This design was run with modified .lib files in place of the original ASAP7 PDK's. Gate delays, capacitances and power were changed (see the excerpt below), so these are not the results of the original ASAP7. The PDK's .lef, .gds and wire RC files are unchanged.

`src/rtl/rf_write_arbiter.sv`:
```
// Arbitrates the single register-file write port between the WB stage and a
// long-latency unit whose results queue in a small FIFO; a starvation guard forces drains.
module rf_write_arbiter #(
    parameter int FIFO_DEPTH   = 2,
    parameter int STARVE_LIMIT = 4
) (
    input  logic        i_clk,
    input  logic        i_rstn,
    input  logic        i_wb_valid,
    input  logic [4:0]  i_wb_rd,
    input  logic [31:0] i_wb_data,
    output logic        o_wb_stall,
    input  logic        i_ll_issue,
    input  logic [4:0]  i_ll_issue_rd,
    input  logic        i_ll_valid,
    output logic        o_ll_ready,
    input  logic [4:0]  i_ll_rd,
    input  logic [31:0] i_ll_data,
    output logic [31:0] o_ll_pending,
    output logic        o_rf_we,
    output logic [4:0]  o_rf_rd,
    output logic [31:0] o_rf_data
);
    localparam int PTR_W = (FIFO_DEPTH > 1) ? $clog2(FIFO_DEPTH) : 1;
    localparam int CNT_W = $clog2(FIFO_DEPTH + 1);
    localparam int STV_W = $clog2(STARVE_LIMIT + 1);

    typedef struct packed {
        logic [4:0]  rd;
        logic [31:0] data;
    } ll_ent_t;

    ll_ent_t          mem [FIFO_DEPTH];
    ll_ent_t          head;
    logic [PTR_W-1:0] wr_ptr, rd_ptr;
    logic [CNT_W-1:0] count;
    logic [STV_W-1:0] starve_cnt, starve_nxt;
    logic [31:0]      pending_nxt;
    logic             empty, full, push, pop, wb_claim, wb_grant;

    assign head       = mem[rd_ptr];
    assign empty      = (count == '0);
    assign full       = (count == CNT_W'(FIFO_DEPTH));
    assign o_ll_ready = !full;
    assign push       = i_ll_valid && !full;
    assign o_wb_stall = (starve_cnt == STV_W'(STARVE_LIMIT)) && !empty;

    // rd=0 from WB never claims the port, so a queued LL result can use the slot
    assign wb_claim = i_wb_valid && (i_wb_rd != 5'd0);
    assign pop      = !empty && (o_wb_stall || !wb_claim);
    assign wb_grant = wb_claim && !o_wb_stall;

    always_comb begin
        starve_nxt = starve_cnt;
        if (empty || pop)
            starve_nxt = '0;
        else if (starve_cnt != STV_W'(STARVE_LIMIT))
            starve_nxt = starve_cnt + STV_W'(1);
    end

    // set is applied after clear so a same-cycle reissue keeps the bit
    always_comb begin
        pending_nxt = o_ll_pending;
        if (pop)
            pending_nxt[head.rd] = 1'b0;
        if (i_ll_issue && (i_ll_issue_rd != 5'd0))
            pending_nxt[i_ll_issue_rd] = 1'b1;
    end

    always_ff @(posedge i_clk) begin
        if (push)
            mem[wr_ptr] <= '{rd: i_ll_rd, data: i_ll_data};
    end

    always_ff @(posedge i_clk) begin
        if (!i_rstn) begin
            wr_ptr       <= '0;
            rd_ptr       <= '0;
            count        <= '0;
            starve_cnt   <= '0;
            o_ll_pending <= '0;
        end else begin
            if (push)
                wr_ptr <= wr_ptr + PTR_W'(1);
            if (pop)
                rd_ptr <= rd_ptr + PTR_W'(1);
            case ({push, pop})
                2'b10:   count <= count + CNT_W'(1);
                2'b01:   count <= count - CNT_W'(1);
                default: count <= count;
            endcase
            starve_cnt   <= starve_nxt;
            o_ll_pending <= pending_nxt;
        end
    end

    always_ff @(posedge i_clk) begin
        if (!i_rstn) begin
            o_rf_we   <= 1'b0;
            o_rf_rd   <= '0;
            o_rf_data <= '0;
        end else begin
            o_rf_we <= wb_grant || (pop && (head.rd != 5'd0));
            if (wb_grant) begin
                o_rf_rd   <= i_wb_rd;
                o_rf_data <= i_wb_data;
            end else if (pop) begin
                o_rf_rd   <= head.rd;
                o_rf_data <= head.data;
            end
        end
    end
endmodule

```
`config.mk`:
```
export PLATFORM = asap7
export DESIGN_NAME = rf_write_arbiter
export DESIGN_NICKNAME = d
export VERILOG_FILES = /design/src/rtl/rf_write_arbiter.sv
export SDC_FILE = /design/constraint.sdc
export NUM_CORES = 1
export LEC_CHECK = 0
export ABC_AREA = 0
export BC_NLDM_LIB_FILES = /design/modified/asap7sc7p5t_AO_RVT_FF_nldm_211120.lib /design/modified/asap7sc7p5t_INVBUF_RVT_FF_nldm_220122.lib /design/modified/asap7sc7p5t_OA_RVT_FF_nldm_211120.lib /design/modified/asap7sc7p5t_SIMPLE_RVT_FF_nldm_211120.lib /design/modified/asap7sc7p5t_SEQ_RVT_FF_nldm_220123.lib
export CAP_MARGIN = 40
export CORE_UTILIZATION = 45
export CORNER = BC
export DETAILED_ROUTE_END_ITERATION = 8
export DONT_BUFFER_PORTS = 1
export SLEW_MARGIN = 15
export SYNTH_ARGS = -nofsm -noshare
export SYNTH_HDL_FRONTEND = slang
export SYNTH_SLANG_ARGS = --single-unit
export TNS_END_PERCENT = 30
```
`constraint.sdc`:
```
# times in ps, capacitances in fF
create_clock -name i_clk -period 601 [get_ports i_clk]
set_clock_uncertainty 20 [all_clocks]
set_input_delay 30.05 -clock i_clk [delete_from_list [all_inputs] [get_ports i_clk]]
set_output_delay 30.05 -clock i_clk [all_outputs]
set_load 5 [all_outputs]
```
`asap7_excerpts/config.mk`:
```
# From asap7/config.mk (excerpt)
# A value set with ?= is a default, which the design's own settings replace.
export DONT_USE_CELLS          = *x1p*_ASAP7* *xp*_ASAP7*
export DONT_USE_CELLS          += SDF* ICG*
export IO_PLACER_H             ?= M4
export IO_PLACER_V             ?= M5
export MIN_ROUTING_LAYER       ?= M2
export MIN_CLK_ROUTING_LAYER   ?= M4
export MAX_ROUTING_LAYER       ?= M7
```
`asap7_excerpts/tech.lef`:
```
# From asap7/lef/asap7_tech_1x_201209.lef (excerpt)
LAYER M1
  TYPE ROUTING ;
  DIRECTION VERTICAL ;
  PITCH 0.036 ;
  WIDTH 0.018 ;
END M1
LAYER M2
  TYPE ROUTING ;
  DIRECTION HORIZONTAL ;
  WIDTH 0.018 ;
  PITCH 0.045 0.036 ;
END M2
LAYER M3
  TYPE ROUTING ;
  DIRECTION VERTICAL ;
  PITCH 0.036 ;
  WIDTH 0.018 ;
END M3
LAYER M4
  TYPE ROUTING ;
  DIRECTION HORIZONTAL ;
  PITCH 0.048 ;
  WIDTH 0.024 ;
END M4
LAYER M5
  TYPE ROUTING ;
  DIRECTION VERTICAL ;
  PITCH 0.048 ;
  WIDTH 0.024 ;
END M5
LAYER M6
  TYPE ROUTING ;
  DIRECTION HORIZONTAL ;
  PITCH 0.064 ;
  WIDTH 0.032 ;
END M6
LAYER M7
  TYPE ROUTING ;
  DIRECTION VERTICAL ;
  PITCH 0.064 ;
  WIDTH 0.032 ;
  TYPE ROUTING ;
  DIRECTION VERTICAL ;
END M7
# From asap7/lef/asap7sc7p5t_28_R_1x_220121a.lef (excerpt)
SITE asap7sc7p5t
  CLASS CORE ;
  SIZE 0.054 BY 0.270 ;
END asap7sc7p5t
```
`asap7_excerpts/setRC.tcl`:
```
# From asap7/setRC.tcl (excerpt)
# Resistance in kohm and capacitance in fF, per um of wire. Final timing uses extracted values instead.
set_layer_rc -layer M2 -resistance 4.62311E-02 -capacitance 1.84542E-01
set_layer_rc -layer M3 -resistance 3.63251E-02 -capacitance 1.53955E-01
set_layer_rc -layer M4 -resistance 2.03083E-02 -capacitance 1.89434E-01
set_layer_rc -layer M5 -resistance 1.93005E-02 -capacitance 1.71593E-01
set_layer_rc -layer M6 -resistance 1.18619E-02 -capacitance 1.76146E-01
set_layer_rc -layer M7 -resistance 1.25311E-02 -capacitance 1.47030E-01
set_wire_rc -signal -resistance 3.23151E-02 -capacitance 1.73323E-01
set_wire_rc -clock -resistance 5.13971E-02 -capacitance 1.44549E-01
```
`asap7_excerpts/modified/cells.lib`:
```
/* modified .lib: these are not the original PDK's values */
/* An excerpt, not the whole library; the values are the modified ones that the flow read. It holds,
   for a selection of cell families, the type with the most total area after synthesis of run 1. It
   also covers part of the worst setup path after layout of run 1. Some of that path's arcs have
   their delay table, with only the index points near the path's slews and loads. Of an arc's
   conditions, only those that set its delay on the path are kept. The other tables are samples, cut
   to their first index points. Units and nominal conditions, the same in each file, are given once.
   Other cells, attributes and tables are omitted. */
/* /design/modified/asap7sc7p5t_AO_RVT_FF_nldm_211120.lib (modified) */
library (asap7sc7p5t_AO_RVT_FF_nldm_211120) {
  delay_model : table_lookup;
  capacitive_load_unit (1,ff);
  leakage_power_unit : "1pW";
  time_unit : "1ps";
  voltage_unit : "1V";
  nom_voltage : 0.77;
  lu_table_template (delay_template_7x7_x1) {
    variable_1 : input_net_transition;
    variable_2 : total_output_net_capacitance;
  }
  power_lut_template (power_template_7x7_x1) {
    variable_1 : input_transition_time;
    variable_2 : total_output_net_capacitance;
  }
  cell (AO21x1_ASAP7_75t_R) {
    area : 0.08748;
    leakage_power () {
      value : 94.3174;
    }
    pin (Y) {
      direction : output;
      function : "(A1 * A2) + (B)";
      timing () {
        related_pin : "B";
        timing_sense : positive_unate;
        timing_type : combinational;
        when : "(!A1 * A2)";
        cell_fall (delay_template_7x7_x1) {
          index_1 ("5, 10, 20");
          index_2 ("0.72, 1.44");
          values ( \
            "14.0867, 16.1388", \
            "15.1347, 17.1883", \
            "17.0979, 19.172" \
          );
        }
      }
      internal_power () {
        related_pin : "B";
        when : "(!A1 * !A2)";
        rise_power (power_template_7x7_x1) {
          index_1 ("5, 10");
          index_2 ("0.72, 1.44, 2.88");
          values ( \
            "0.113352, 0.118685, 0.12331", \
            "0.10791, 0.112298, 0.117084" \
          );
        }
      }
    }
    pin (A1) {
      direction : input;
      capacitance : 0.564207;
    }
    pin (A2) {
      direction : input;
      capacitance : 0.577097;
    }
    pin (B) {
      direction : input;
      capacitance : 0.577361;
    }
  }
}
/* /design/modified/asap7sc7p5t_INVBUF_RVT_FF_nldm_220122.lib (modified) */
library (asap7sc7p5t_INVBUF_RVT_FF_nldm_211120) {
  lu_table_template (delay_template_7x7_x1) {
    variable_1 : input_net_transition;
    variable_2 : total_output_net_capacitance;
  }
  cell (BUFx2_ASAP7_75t_R) {
    area : 0.0729;
    leakage_power () {
      value : 107.853;
    }
    pin (Y) {
      direction : output;
      function : "A";
    }
    pin (A) {
      direction : input;
      capacitance : 0.571272;
    }
  }
  cell (BUFx3_ASAP7_75t_R) {
    area : 0.08748;
    pin (Y) {
      direction : output;
      function : "A";
      timing () {
        related_pin : "A";
        timing_sense : positive_unate;
        timing_type : combinational;
        cell_rise (delay_template_7x7_x1) {
          index_1 ("40, 80, 160");
          index_2 ("2.88, 5.76, 11.52");
          values ( \
            "18.1705, 20.692, 25.2985", \
            "22.2378, 24.8273, 29.4513", \
            "27.3504, 30.1485, 34.7618" \
          );
        }
      }
    }
    pin (A) {
      direction : input;
      capacitance : 0.686578;
    }
  }
  cell (INVx1_ASAP7_75t_R) {
    area : 0.04374;
    leakage_power () {
      value : 42.0749;
    }
    pin (Y) {
      direction : output;
      function : "!A";
      timing () {
        related_pin : "A";
        timing_sense : negative_unate;
        timing_type : combinational;
        cell_fall (delay_template_7x7_x1) {
          index_1 ("40, 80");
          index_2 ("2.88, 5.76, 11.52");
          values ( \
            "18.1335, 26.4324, 39.6797", \
            "23.3004, 34.5581, 51.4439" \
          );
        }
      }
    }
    pin (A) {
      direction : input;
      capacitance : 0.847808;
    }
  }
}
/* /design/modified/asap7sc7p5t_OA_RVT_FF_nldm_211120.lib (modified) */
library (asap7sc7p5t_OA_RVT_FF_nldm_211120) {
  lu_table_template (delay_template_7x7_x1) {
    variable_1 : input_net_transition;
    variable_2 : total_output_net_capacitance;
  }
  power_lut_template (power_template_7x7_x1) {
    variable_1 : input_transition_time;
    variable_2 : total_output_net_capacitance;
  }
  cell (OA21x2_ASAP7_75t_R) {
    area : 0.10206;
    leakage_power () {
      value : 104.186;
    }
    pin (Y) {
      direction : output;
      function : "(A1 * B) + (A2 * B)";
      timing () {
        related_pin : "A1";
        timing_sense : positive_unate;
        timing_type : combinational;
        cell_rise (delay_template_7x7_x1) {
          index_1 ("5, 10");
          index_2 ("1.44, 2.88, 5.76");
          values ( \
            "17.3581, 20.1666, 24.9774", \
            "18.9801, 21.7892, 26.5962" \
          );
        }
      }
      internal_power () {
        related_pin : "B";
        when : "(!A1 * A2)";
        rise_power (power_template_7x7_x1) {
          index_1 ("5, 10");
          index_2 ("1.44, 2.88, 5.76");
          values ( \
            "0.196779, 0.205885, 0.216033", \
            "0.191432, 0.199934, 0.210621" \
          );
        }
      }
    }
    pin (A1) {
      direction : input;
      capacitance : 0.599806;
    }
    pin (A2) {
      direction : input;
      capacitance : 0.629035;
    }
    pin (B) {
      direction : input;
      capacitance : 0.617231;
    }
  }
}
/* /design/modified/asap7sc7p5t_SIMPLE_RVT_FF_nldm_211120.lib (modified) */
library (asap7sc7p5t_SIMPLE_RVT_FF_nldm_250407) {
  lu_table_template (delay_template_7x7) {
    variable_1 : input_net_transition;
    variable_2 : total_output_net_capacitance;
  }
  cell (AND2x2_ASAP7_75t_R) {
    area : 0.08748;
    cell_leakage_power : 108.754;
    leakage_power () {
      value : 108.754;
    }
    pin (Y) {
      direction : output;
      function : "(A * B)";
    }
    pin (A) {
      direction : input;
      capacitance : 0.656011;
    }
    pin (B) {
      direction : input;
      capacitance : 0.669333;
    }
  }
  cell (AND3x2_ASAP7_75t_R) {
    area : 0.10206;
    pin (Y) {
      direction : output;
      function : "(A * B * C)";
      timing () {
        related_pin : "C";
        timing_sense : positive_unate;
        timing_type : combinational;
        cell_rise (delay_template_7x7) {
          index_1 ("40, 80, 160");
          index_2 ("23.04, 46.08");
          values ( \
            "67.7636, 104.103", \
            "71.9325, 108.373", \
            "77.9881, 114.49" \
          );
        }
      }
    }
    pin (A) {
      direction : input;
      capacitance : 0.758786;
    }
    pin (B) {
      direction : input;
      capacitance : 0.710309;
    }
    pin (C) {
      direction : input;
      capacitance : 0.748801;
    }
  }
  cell (NAND2x1_ASAP7_75t_R) {
    area : 0.08748;
    cell_leakage_power : 71.5623;
    leakage_power () {
      value : 71.5623;
    }
    pin (Y) {
      direction : output;
      function : "(!A) + (!B)";
    }
    pin (A) {
      direction : input;
      capacitance : 1.18688;
    }
    pin (B) {
      direction : input;
      capacitance : 1.1886;
    }
  }
  cell (NAND2x2_ASAP7_75t_R) {
    area : 0.1458;
    pin (Y) {
      direction : output;
      function : "(!A) + (!B)";
      timing () {
        related_pin : "A";
        timing_sense : negative_unate;
        timing_type : combinational;
        cell_rise (delay_template_7x7) {
          index_1 ("20, 40");
          index_2 ("2.88, 5.76, 11.52");
          values ( \
            "18.1721, 23.271, 32.8786", \
            "24.1827, 30.8317, 41.5611" \
          );
        }
      }
    }
    pin (A) {
      direction : input;
      capacitance : 2.309;
    }
    pin (B) {
      direction : input;
      capacitance : 2.44394;
    }
  }
  cell (NOR2x1_ASAP7_75t_R) {
    area : 0.08748;
    cell_leakage_power : 68.8093;
    leakage_power () {
      value : 68.8093;
    }
    pin (Y) {
      direction : output;
      function : "(!A * !B)";
      timing () {
        related_pin : "B";
        timing_sense : negative_unate;
        timing_type : combinational;
        cell_fall (delay_template_7x7) {
          index_1 ("40, 80, 160");
          index_2 ("0.72, 1.44");
          values ( \
            "11.5608, 15.0976", \
            "14.7334, 19.3865", \
            "18.9803, 25.115" \
          );
        }
      }
    }
    pin (A) {
      direction : input;
      capacitance : 1.3618;
    }
    pin (B) {
      direction : input;
      capacitance : 1.38024;
    }
  }
  cell (OR3x1_ASAP7_75t_R) {
    area : 0.08748;
    cell_leakage_power : 80.8154;
    leakage_power () {
      value : 80.8154;
    }
    pin (Y) {
      direction : output;
      function : "(A) + (B) + (C)";
      timing () {
        related_pin : "A";
        timing_sense : positive_unate;
        timing_type : combinational;
        cell_rise (delay_template_7x7) {
          index_1 ("5, 10, 20");
          index_2 ("0.72, 1.44");
          values ( \
            "9.18669, 11.1008", \
            "10.4808, 12.3974", \
            "12.2485, 14.1927" \
          );
        }
      }
    }
    pin (A) {
      direction : input;
      capacitance : 0.601399;
    }
    pin (B) {
      direction : input;
      capacitance : 0.564132;
    }
    pin (C) {
      direction : input;
      capacitance : 0.594567;
    }
  }
  cell (XNOR2x2_ASAP7_75t_R) {
    area : 0.16038;
    cell_leakage_power : 157.452;
    leakage_power () {
      value : 157.452;
    }
    pin (Y) {
      direction : output;
      function : "(A * B) + (!A * !B)";
      timing () {
        related_pin : "A";
        timing_sense : non_unate;
        timing_type : combinational;
        cell_rise (delay_template_7x7) {
          index_1 ("5, 10, 20");
          index_2 ("1.44, 2.88, 5.76");
          values ( \
            "23.4309, 25.9931, 30.5931", \
            "24.7365, 27.3048, 31.9001", \
            "27.0216, 29.5866, 34.1938" \
          );
        }
      }
    }
    pin (A) {
      direction : input;
      capacitance : 1.01731;
    }
    pin (B) {
      direction : input;
      capacitance : 0.95348;
    }
  }
}
/* /design/modified/asap7sc7p5t_SEQ_RVT_FF_nldm_220123.lib (modified) */
library (asap7sc7p5t_SEQ_RVT_FF_nldm_220123) {
  lu_table_template (delay_template_7x7) {
    variable_1 : input_net_transition;
    variable_2 : total_output_net_capacitance;
  }
  power_lut_template (passive_power_template_7x1) {
    variable_1 : input_transition_time;
  }
  cell (DFFHQNx1_ASAP7_75t_R) {
    area : 0.2916;
    leakage_power () {
      value : 186.866;
    }
    pin (QN) {
      direction : output;
      function : "IQN";
      timing () {
        related_pin : "CLK";
        timing_sense : non_unate;
        timing_type : rising_edge;
        cell_rise (delay_template_7x7) {
          index_1 ("5, 10, 20");
          index_2 ("2.88, 5.76");
          values ( \
            "51.0395, 61.9794", \
            "52.8866, 63.8512", \
            "56.0048, 66.9466" \
          );
        }
      }
    }
    pin (CLK) {
      direction : input;
      capacitance : 0.678613;
      internal_power () {
        when : "(!D * !QN)";
        fall_power (passive_power_template_7x1) {
          index_1 ("5, 10");
          values ( \
            "0.642345, 0.63716" \
          );
        }
      }
    }
    pin (D) {
      direction : input;
      capacitance : 0.807755;
    }
    ff (IQN,IQNN) {
      clocked_on : "CLK";
      next_state : "!D";
    }
  }
}
```
(results with the modified .lib)
Yosys cells after proc, flatten, opt, wreduce, memory -nomap -nowiden
Memory sizes are Yosys's and may differ from the RTL's. A register that Yosys moved wholly into a read port is not among the register bits.
Index checks and enable logic that the tools add are counted.
W data, S select, Z words.
{ "op_classes": {"n_mux": 15, "n_reduce_logical": 23, "n_lt_le_gt_ge": 4, "eq_ne": 5, "n_bitwise": 4, "n_addsub": 5} }
{ "op_table": {"columns": ["operator", "n"], "rows": [
  ["$mux W32", 4],
  ["$and A32 B32 Y32", 1],
  ["$not A32 Y32", 1],
  ["$or A32 B32 Y32", 1],
  ["$reduce_bool A5 Y1", 3],
  ["$lt A5 B6 Y1 const B", 2],
  ["$demux W1 S5", 2],
  ["$ge A5 B1 Y1 const B", 2],
  ["$mux W5", 2],
  ["$logic_and A1 B1 Y1", 9],
  ["$mux W1", 6],
  ["$eq A2 B2 Y1 const B", 2],
  ["$logic_not A1 Y1", 4],
  ["$pmux W2 S2", 1],
  ["$reduce_bool A2 Y1", 2],
  ["$add A3 B1 Y3 const B", 1],
  ["$eq A3 B3 Y1 const B", 1],
  ["$logic_or A1 B1 Y1", 3],
  ["$ne A3 B3 Y1 const B", 1],
  ["$add A1 B1 Y1 const B", 2],
  ["$add A2 B1 Y2 const B", 1],
  ["$eq A2 B1 Y1 const B", 1],
  ["$logic_not A2 Y1", 1],
  ["$reduce_or A2 Y1", 1],
  ["2 further kinds", 2]
]} }
{ "totals": {"memories": 1, "wordCells": 65, "out_inout_bits": 72, "inputBits": 84, "ram_bits": 74, "regBits": 77} }
{ "memory_table": {"columns": ["memory", "depth", "width", "rd", "rd_clocked_by_memory_dff", "write_ports", "line", "rtl"], "rows": [
  ["mem", 2, 37, 1, 1, 1, "33", "ll_ent_t mem [FIFO_DEPTH];"]
]} }

Longest topological paths before layout
Gate-level depths: netlist of run 1.
{ "depth": {"ltp_word": 9, "mapped_depth": 7, "mapped_depth_nobuf": 5} }

Worst setup path after synthesis of run 1
No wires, ideal clock.
{ "synth_path": {"kind": "flip-flop to flip-flop", "from": "register count[0]", "to": "register o_rf_rd[4]", "setup_time_ps": 18.2, "period_less_slack_ps": 243.8, "arrival_time_ps": 205.6, "path_stages_with_launch": 6, "required_time_ps": 562.8, "setup_slack_ps": 357.2, "n_path_buf": 0, "cell_sequence": "DFFHQNx1 AND2x4 OR3x1 NAND2x1 OA211x2 OA21x2"} }
{ "synth_between": {"elab_chain_len": 6, "word_cells_on_any_way": 9, "cone_classes": "mux (1); reduce/logical (8)"} }
{ "synth_lines": {"columns": ["element", "line", "rtl"], "rows": [
  ["start: declaration", "36", "logic [CNT_W-1:0] count;"],
  ["start signal: assignment", "88", "2'b10: count <= count + CNT_W'(1);"],
  ["start signal: assignment", "89", "2'b01: count <= count - CNT_W'(1);"],
  ["start signal: assignment", "90", "default: count <= count;"],
  ["$logic_not A2 Y1 (*)", "42", "assign empty = (count == '0);"],
  ["$logic_not A1 Y1 (*)", "46, 50", null],
  ["$logic_and A1 B1 Y1", "46", "assign o_wb_stall = (starve_cnt == STV_W'(STARVE_LIMIT)) && !empty;"],
  ["$logic_not A1 Y1 / $logic_or A1 B1 Y1 (equally long branches)", "51, 50", null],
  ["$logic_and A1 B1 Y1 (on tied branches)", "51, 50", null],
  ["$mux W5 / $reduce_bool A2 Y1 (equally long branches)", null, null],
  ["end signal: assignment", "105", "o_rf_rd <= i_wb_rd;"],
  ["end signal: assignment", "108", "o_rf_rd <= head.rd;"],
  ["end: declaration", "21", "output logic [4:0] o_rf_rd,"]
]} }
Mark *: on every way between the ends. The rest lies on a longest branch, timed or not.
A chain may end at the register's enable or synchronous reset.

Final worst setup path of run 1
{ "layout_path": {"from": "register count[1]", "to": "memory mem[0][30] (netlist name)"} }
{ "layout_between": {"elab_chain_len": 5} }
{ "layout_lines": {"columns": ["element", "line", "rtl"], "rows": [
  ["$eq A2 B2 Y1", "43", "assign full = (count == CNT_W'(FIFO_DEPTH));"],
  ["$logic_not A1 Y1", null, null],
  ["via o_ll_ready", "16", "output logic o_ll_ready,"],
  ["$logic_and A1 B1 Y1", "45", "assign push = i_ll_valid && !full;"],
  ["$mux W1", "71", "if (push)"],
  ["$mux W1 (not written as such)", "72", "mem[wr_ptr] <= '{rd: i_ll_rd, data: i_ll_data};"],
  ["end: declaration", "33", null]
]} }
The timed path passes the listed nets, and every way through them passes these cells.

Use of the excerpt's cells after synthesis of run 1
{ "synth_cell_usage": {"columns": ["cell", "n", "total_area_um2"], "rows": [
  ["DFFHQNx1", 152, 44.323],
  ["OA21x2", 95, 9.696],
  ["AO21x1", 79, 6.911],
  ["NOR2x1", 76, 6.648],
  ["INVx1", 109, 4.768],
  ["AND2x2", 39, 3.412],
  ["BUFx2", 39, 2.843],
  ["NAND2x1", 30, 2.624],
  ["OR3x1", 22, 1.925],
  ["BUFx3", 7, 0.612],
  ["XNOR2x2", 1, 0.160],
  ["NAND2x2", 1, 0.146],
  ["other types (18)", 124, 14.376],
  ["all cells", 774, 98.444]
]} }

Cell delays on the worst setup path of the routed design of run 1
Extracted parasitics: loads include the wires, and delays are computed at the effective capacitance, not at the whole load.
{ "layout_launch": {"kind": "flip-flop to flip-flop", "launch_clock_arrival_ps": 53.6} }
{ "layout_arcs": {"columns": ["cell", "arc", "edges", "wire_delay_in_ps", "in_slew_ps", "fanout", "output_load_fF", "arc_delay_ps"], "rows": [
  ["DFFHQNx1", "CLK -> QN", "rise -> rise", 0.0, 11.8, 4, 4.42, 59.1],
  ["INVx1", "A -> Y", "rise -> fall", 0.5, 43.0, 4, 4.18, 22.2],
  ["NAND2x2", "A -> Y", "fall -> rise", 0.3, 30.1, 5, 10.04, 33.4],
  ["AND3x2", "C -> Y", "rise -> rise", 2.2, 57.4, 22, 24.32, 68.9],
  ["BUFx3", "A -> Y", "rise -> rise", 1.0, 98.6, 7, 9.36, 28.5],
  ["BUFx16f", "A -> Y", "rise -> rise", 1.1, 21.2, 48, 55.24, 17.7],
  ["NOR2x1", "B -> Y", "rise -> fall", 23.5, 75.9, 1, 0.80, 14.9],
  ["AO21x1", "B -> Y", "fall -> fall", 0.1, 18.2, 1, 0.66, 16.5],
  ["BUFx2", "A -> Y", "fall -> fall", 0.0, 7.9, 1, 0.91, 11.6]
]} }
{ "layout_capture": {"arrival_time_ps": 355.3, "required_time_ps": 628.1, "setup_slack_ps": 272.8} }

(results with the modified .lib)
==> reports/results.txt, run 1 <==
Post-Route WL: 2407 um
N_diodes: 0
Final Slew Violations: 0
DIE HEIGHT: 16.79 um
Num Clock Sinks: 152
I/O Pins: 156
Worst R2R Setup Slack: 273 ps
Placer congestion estimate: 0.5469
H-tree lvl count: 4
M4 routed WL: 216 um
Global-route wire length before repair: 3407 um
CP Capture Type: register
Via count: 8181
Overall power: 1.221 mW
Worst VDD drop: 2.976 mV
TritonCTS clock tree: built
Die Wd: 16.79 um
Top_reg_cell synth: DFFHQNx1
Critical path class: reg2reg
Clk pwr share: 0.387
Root buf cell: BUFx4
Seq/Total Area, Yosys: 0.4502
WL M2: 921 um
Sequential group share of total power: 0.368
Routed vias/inst: 6.684
Average routed wire per standard cell: 1.967 um
Clock Path Buffers: 2
Core Region: 214.9 um2
Power Internal: 0.8286 mW
Critical path data arrival time: 355 ps
Fin crit share: 0.5461
Hold crit path type: in2reg
Largest net degree at the start of global routing: 81
Max layer used: M5
Total grt overflow: 0
Area Growth Syn to Fin: 34.11%
Tmin final: 328.2 ps
Synth unique cells: 30
Total track usage: 0.09329
Leakage: 97.17 nW
DP HPWL: 1453 um
Most common cell in the netlist: DFFHQNx1
Main area contributors after synthesis: DFFHQNx1 45%, OA21x2 9.8%, AO21x1 7.0%
Ratio of cells with drive above 1 in the final layout: 0.5188
Yosys top cell by area: DFFHQNx1
Failing checks: hold timing
Initial core utilization: 0.4580
Row count: 54
Syn Nets: 858
Crit path max fanout: 48
Power per cell area: 9247 nW/um2
Vias in the first global route: 7011
MaxCap Viol Count: 0
Seq cells post-synth: 152
Slew margin rel.: 0.3975
RSZ-0062 raised after global routing: false
DRT Pass-1 Iters: 4
DR iter-0 viols: 124
M3 wire length: 1192 um
NumNets Final: 1187
Fin Setup TNS: 0 ps
Num CTS Buffers: 17
Fraction of registers with async set/reset: 0
Post-synth top cells: 152 x DFFHQNx1, 109 x INVx1, 95 x OA21x2, 79 x AO21x1, 76 x NOR2x1
Worst-path clk slew: 17 ps
Hold slack: -0.1761 ps
Post-CTS Resized: 0
Synth warn: 1
Clock latency at the later pin of the worst-skew pair: 55 ps
Sw frac: 0.3212
Final ANT Viol Nets: 0
Run status: finished, violations left
Gate Count Post-Synth: 774
Setup violations, final: 0
Max Freq: 3047 MHz
Port bufs: 0
Worst Tran Pin Value: 192.8 ps
Final Hold Vio Count: 1
Post-Synthesis Cell Area: 98.44 um2
Mapped Avg Cell Area: 0.1272 um2
Gate power share: 0.245
Die area: 281.9 um2
Crit path launch type: register
Critical Path RT: 628 ps
Remaining DRCs: 0
Area share of the largest cell type after synthesis: 0.4502
NetSw: 0.3921 mW
==> layout by cell type, fill, tap and decap left out, types with 2 or more instances in the layout <==
cell type / synthesis / final
AND2x2: 39 / 39
AND3x1: 21 / 19
AND3x2: 0 / 2
AND4x1: 6 / 6
AO21x1: 79 / 79
AO32x1: 29 / 29
AOI21x1: 7 / 7
AOI221x1: 5 / 5
BUFx10: 0 / 16
BUFx16f: 0 / 4
BUFx2: 39 / 350
BUFx24: 0 / 3
BUFx3: 7 / 3
CKINVDCx5p33: 0 / 2
DFFHQNx1: 152 / 152
INVx1: 109 / 108
INVx4: 0 / 2
INVx6: 0 / 3
NAND2x1: 30 / 30
NOR2x1: 76 / 76
OA211x2: 41 / 41
OA21x2: 95 / 95
OR3x1: 22 / 22
OR4x2: 4 / 4
==> critical path, cell delays in order, from the launching register on <==
cell and delay (ps):
DFFHQNx1 59, INVx1 22, NAND2x2 33, AND3x2 69, BUFx3 29, BUFx16f 18
NOR2x1 15, AO21x1 17, BUFx2 12
==> worst paths after layout <==
path	from	endpoint	depth (start not counted)
setup reg to reg	count[1]$_SDFFE_PN0P_	mem[0][30]$_DFFE_PP_	8
hold reg to reg	starve_cnt[0]$_SDFFE_PP0P_	starve_cnt[0]$_SDFFE_PP0P_	1
setup / recovery	count[1]$_SDFFE_PN0P_	mem[0][30]$_DFFE_PP_	8
hold / removal	i_ll_issue	o_ll_pending[4]$_SDFF_PN0_	3
==> registers in the layout (all words and copies together) (netlist names), named ones only <==
name and flops:
wr_ptr 1, o_rf_data 32, o_rf_rd 5, count 2, mem 74, starve_cnt 3, o_rf_we 1, rd_ptr 1
o_ll_pending 32
==> metrics by stage <==
stage | hold WS (ps) | worst slack [ps] | utilization | std cells | area (um2)
after floorplan | 11.67 | 357.2 | - | 774 | 98.44
after global placement | 11.85 | 253.9 | 0.4569 | 837 | 98.21
after detailed placement | 11.96 | 285.0 | 0.4640 | 842 | 99.73
after CTS | -39.86 | 286.3 | 0.5552 | 1050 | 119.3
after global routing | 0.01929 | 264.6 | 0.6142 | 1224 | 132.0
final | -0.1761 | 272.8 | 0.6142 | 1224 | 132.0
==> routing by layer <==
layer	global-route usage	vias up
M5	0.02506	0
M7	0	-
M1	-	3274
M4	0.03769	107
M2	0.2041	4322
M6	0	0
M3	0.1885	478
==> cell families (layout without fill, tap and decap cells) <==
group | count (synthesis) | after routing | synth area share
compound gates | 257 | 257 | 0.2715
xor+xnor | 2 | 2 | 0.003258
buf+inv | 156 | 498 | 0.08501
flops | 152 | 152 | 0.4502
simple gates | 207 | 207 | 0.1900
==> area by class of cell <==
cell class	count	area (um2)
fill	1078	82.92
multi-input combinational	466	45.78
sequential	152	44.32
timing repair buffer	357	27.21
inverter	109	4.782
clock buffer	21	4.768
tap	108	3.149
clock inverter	11	2.012
==> power groups by stage <==
stage,Sequential (mW),Clock [mW],Combinational (mW)
floorplan,0.455,0,0.183
global placement,0.458,0,0.189
detailed placement,0.459,0,0.196
CTS,0.450,0.474,0.255
global route,0.452,0.486,0.310
finish,0.449,0.473,0.299
==> what timing repair did <==
action                    CTS  global route
hold buffers              176           174
hold endpoints to repair  152           152
setup buffers               0             0
Note: power is estimated with default switching activity, not from simulation.
==> run 2: changes to the inputs <==
Clock period 601 ps to 275 ps, I/O delays scaled along.
(results with the modified .lib)
==> run 2 against run 1 <==
- the run still ends with hold timing unresolved
- die area stayed put
- cell count is 3.8% higher
- flip-flop and latch count stayed put
- first-iteration DRC count is 17% higher
- sequential power is 120% higher
- count of clock-buffer cells in the layout is 2 lower
- sequential share of layout area is 0.49 points lower
- utilization is 0.92 points higher
- combinational power is 110% higher
- non-clock buffer count is 46 higher
- power is 110% higher
- maximum frequency is 22% higher
==> reports/results.txt, run 2 (same netlist as run 1, synthesis figures left out) <==
Run status: finished, violations left
Failing checks: hold timing
Clock Path Buffers: 2 (unchanged)
CP endpoint: mem[0][27]$_DFFE_PP_
Placer congestion estimate: 0.5561 (+1.7%)
Critical path data arrival time: 296 ps (-60 ps)
Largest net degree at the start of global routing: 81 (unchanged)
Post-CTS Resized: 0 (unchanged)
FF-to-FF path depth: 7 (-1)
Total grt overflow: 0 (unchanged)
Crit path launch type: register
Largest registers: mem x74, o_ll_pending x32, o_rf_data x32
RR Endpoint: mem[0][27]$_DFFE_PP_
Fin crit share: 0.9757 (+0.4296)
I/O Pins: 156 (unchanged)
CTS Hold Bufs: 178 (+1.1%)
Average routed wire per standard cell: 1.924 um (-2.1%)
Core Region: 214.9 um2 (unchanged)
Num CTS Buffers: 17 (unchanged)
Final ANT Viol Nets: 0 (unchanged)
RSZ-0062 raised after global routing: false
Crit path from: count[1]$_SDFFE_PN0P_
Most common cell after layout, fill and taps aside: BUFx2
Worst reg2reg startpoint: count[1]$_SDFFE_PN0P_
Slew margin rel.: 0.6711 (+0.2736)
Die Wd: 16.79 um (unchanged)
Worst-path clk slew: 14 ps (-3 ps)
Hold crit path type: in2reg
Leakage: 98.02 nW (+0.88%)
Fin Setup TNS: 0 ps (unchanged)
Area Growth Syn to Fin: 36.11%
Critical path class: reg2reg
Final worst slack: 6.684 ps (-266.1 ps)
Most flops, register: mem
TritonCTS clock tree: built
Post-Place Setup Slack: 20.79 ps (-264.3 ps)
Tmin final: 268.3 ps (-59.90 ps)
Worst VDD drop: 5.942 mV (+100%)
Area post-placement: 99.26 um2 (-0.47%)
Ratio of cells with drive above 1 in the final layout: 0.5379 (+0.01905)
Clock latency at the later pin of the worst-skew pair: 53 ps (about the same)
Critical Path RT: 302 ps (-326 ps)
Post-CTS setup buffer count: 0 (unchanged)
Most frequent cells in the layout: 390 x BUFx2, 152 x DFFHQNx1, 108 x INVx1
Setup violations, final: 0 (unchanged)
Initial core utilization: 0.4580 (unchanged)
Global-route wire length before repair: 3479 um (+2.1%)
Total track usage: 0.09522 (+0.001931)
Vias in the first global route: 7146 (+1.9%)
Routed vias/inst: 6.654 (-0.44%)
N_diodes: 0 (unchanged)
Hold slack: -33.80 ps (-33.63 ps)
CP Capture Type: register
Crit path max fanout: 47 (-2.1%)
Worst R2R Setup Slack: 7 ps (-266 ps)
Design area: 134.0 um2 (+1.5%)
DP HPWL: 1448 um (-0.38%)
Post-Route WL: 2444 um (+1.5%)
Final Slew Violations: 0 (unchanged)
Remaining DRCs: 0 (unchanged)
Num Clock Sinks: 152 (unchanged)
Final Hold Vio Count: 69 (+68)
H-tree lvl count: 4 (unchanged)
Root buf cell: BUFx4
Power per cell area: 19030 nW/um2 (+110%)
DR iter-0 viols: 145 (+17%)
Die area: 281.9 um2 (unchanged)
Port bufs: 0 (unchanged)
Row count: 54 (unchanged)
NumNets Final: 1233 (+3.9%)
Worst Tran Pin Value: 105.2 ps (-87.55 ps)
Layout fillers: 1069 (-0.83%)
Max Freq: 3727 MHz (+22%)
Via count: 8451 (+3.3%)
DIE HEIGHT: 16.79 um (unchanged)
Max reg flops: 74 (unchanged)
DRT Pass-1 Iters: 4 (unchanged)
MaxCap Viol Count: 0 (unchanged)
[run 2: cell count changes in the layout (fill, tap and decap cells not counted)]
| cell | delta |
|---|---|
| BUFx16f | -3 |
| BUFx2 | +40 |
| BUFx24 | -2 |
| BUFx3 | +6 |
| BUFx6f | +3 |
| CKINVDCx6p67 | -1 |
| INVx4 | +2 |
| INVx5 | +1 |
[run 2: per-layer routing]
| layer | track usage | routed length (um) | up-vias |
|---|---|---|---|
| M1 | - | - | 3366 |
| M2 | 0.2081 | 912 | 4408 |
| M3 | 0.1897 | 1186 | 564 |
| M4 | 0.03949 | 254 | 113 |
| M5 | 0.02838 | 92 | 0 |
| M6 | 0 | 0 | 0 |
| M7 | 0 | 0 | - |
[run 2: metrics by stage]
step	util	total power, mW	cells	hold slack [ps]
after floorplan	-	1.394	774	-4.628
after global placement	0.4618	1.418	847	-4.387
after detailed placement	0.4618	1.424	847	-4.344
after CTS	0.5500	2.465	1057	-44.77
after global routing	0.6234	2.614	1270	-37.51
final	0.6234	2.550	1270	-33.80
[run 2: worst min-delay path by stage]
stage / from / end / slack [ps] / depth (start not counted)
final: i_wb_data[10] / o_rf_data[10]$_SDFFE_PN0P_ / -34 / 3
after global routing: i_wb_data[12] / o_rf_data[12]$_SDFFE_PN0P_ / -38 / 3
after CTS: i_wb_data[4] / o_rf_data[4]$_SDFFE_PN0P_ / -45 / 2
after detailed placement: i_ll_data[7] / mem[0][7]$_DFFE_PP_ / -4 / 1
after global placement: i_ll_data[1] / mem[1][1]$_DFFE_PP_ / -4 / 1
after floorplan: i_ll_data[0] / mem[0][0]$_DFFE_PP_ / -5 / 1
[run 2: report_power, final]
| part | internal, mW | switching, mW | total (mW) | leakage (nW) |
|---|---|---|---|---|
| Sequential | 0.886 | 0.0957 | 0.981 | 30.0 |
| Clock | 0.489 | 0.459 | 0.948 | 6.23 |
| Combinational | 0.323 | 0.297 | 0.620 | 61.8 |
[run 2: worst max-delay path, stage by stage (launching register included)]
cell	delay, ps
DFFHQNx1	59
INVx1	22
NAND2x2	34
AND3x2	32
BUFx6f	17
NOR2x1	16
AO21x1	17
BUFx2	12
[run 2: final cells by class]
class / count / area, um2 / area share
tap: 108 / 3.149 / 0.02350
multi-input combinational: 466 / 45.78 / 0.3417
timing repair buffer: 403 / 29.98 / 0.2237
inverter: 109 / 4.782 / 0.03569
clock inverter: 13 / 1.939 / 0.01447
sequential: 152 / 44.32 / 0.3308
clock buffer: 19 / 4.039 / 0.03014
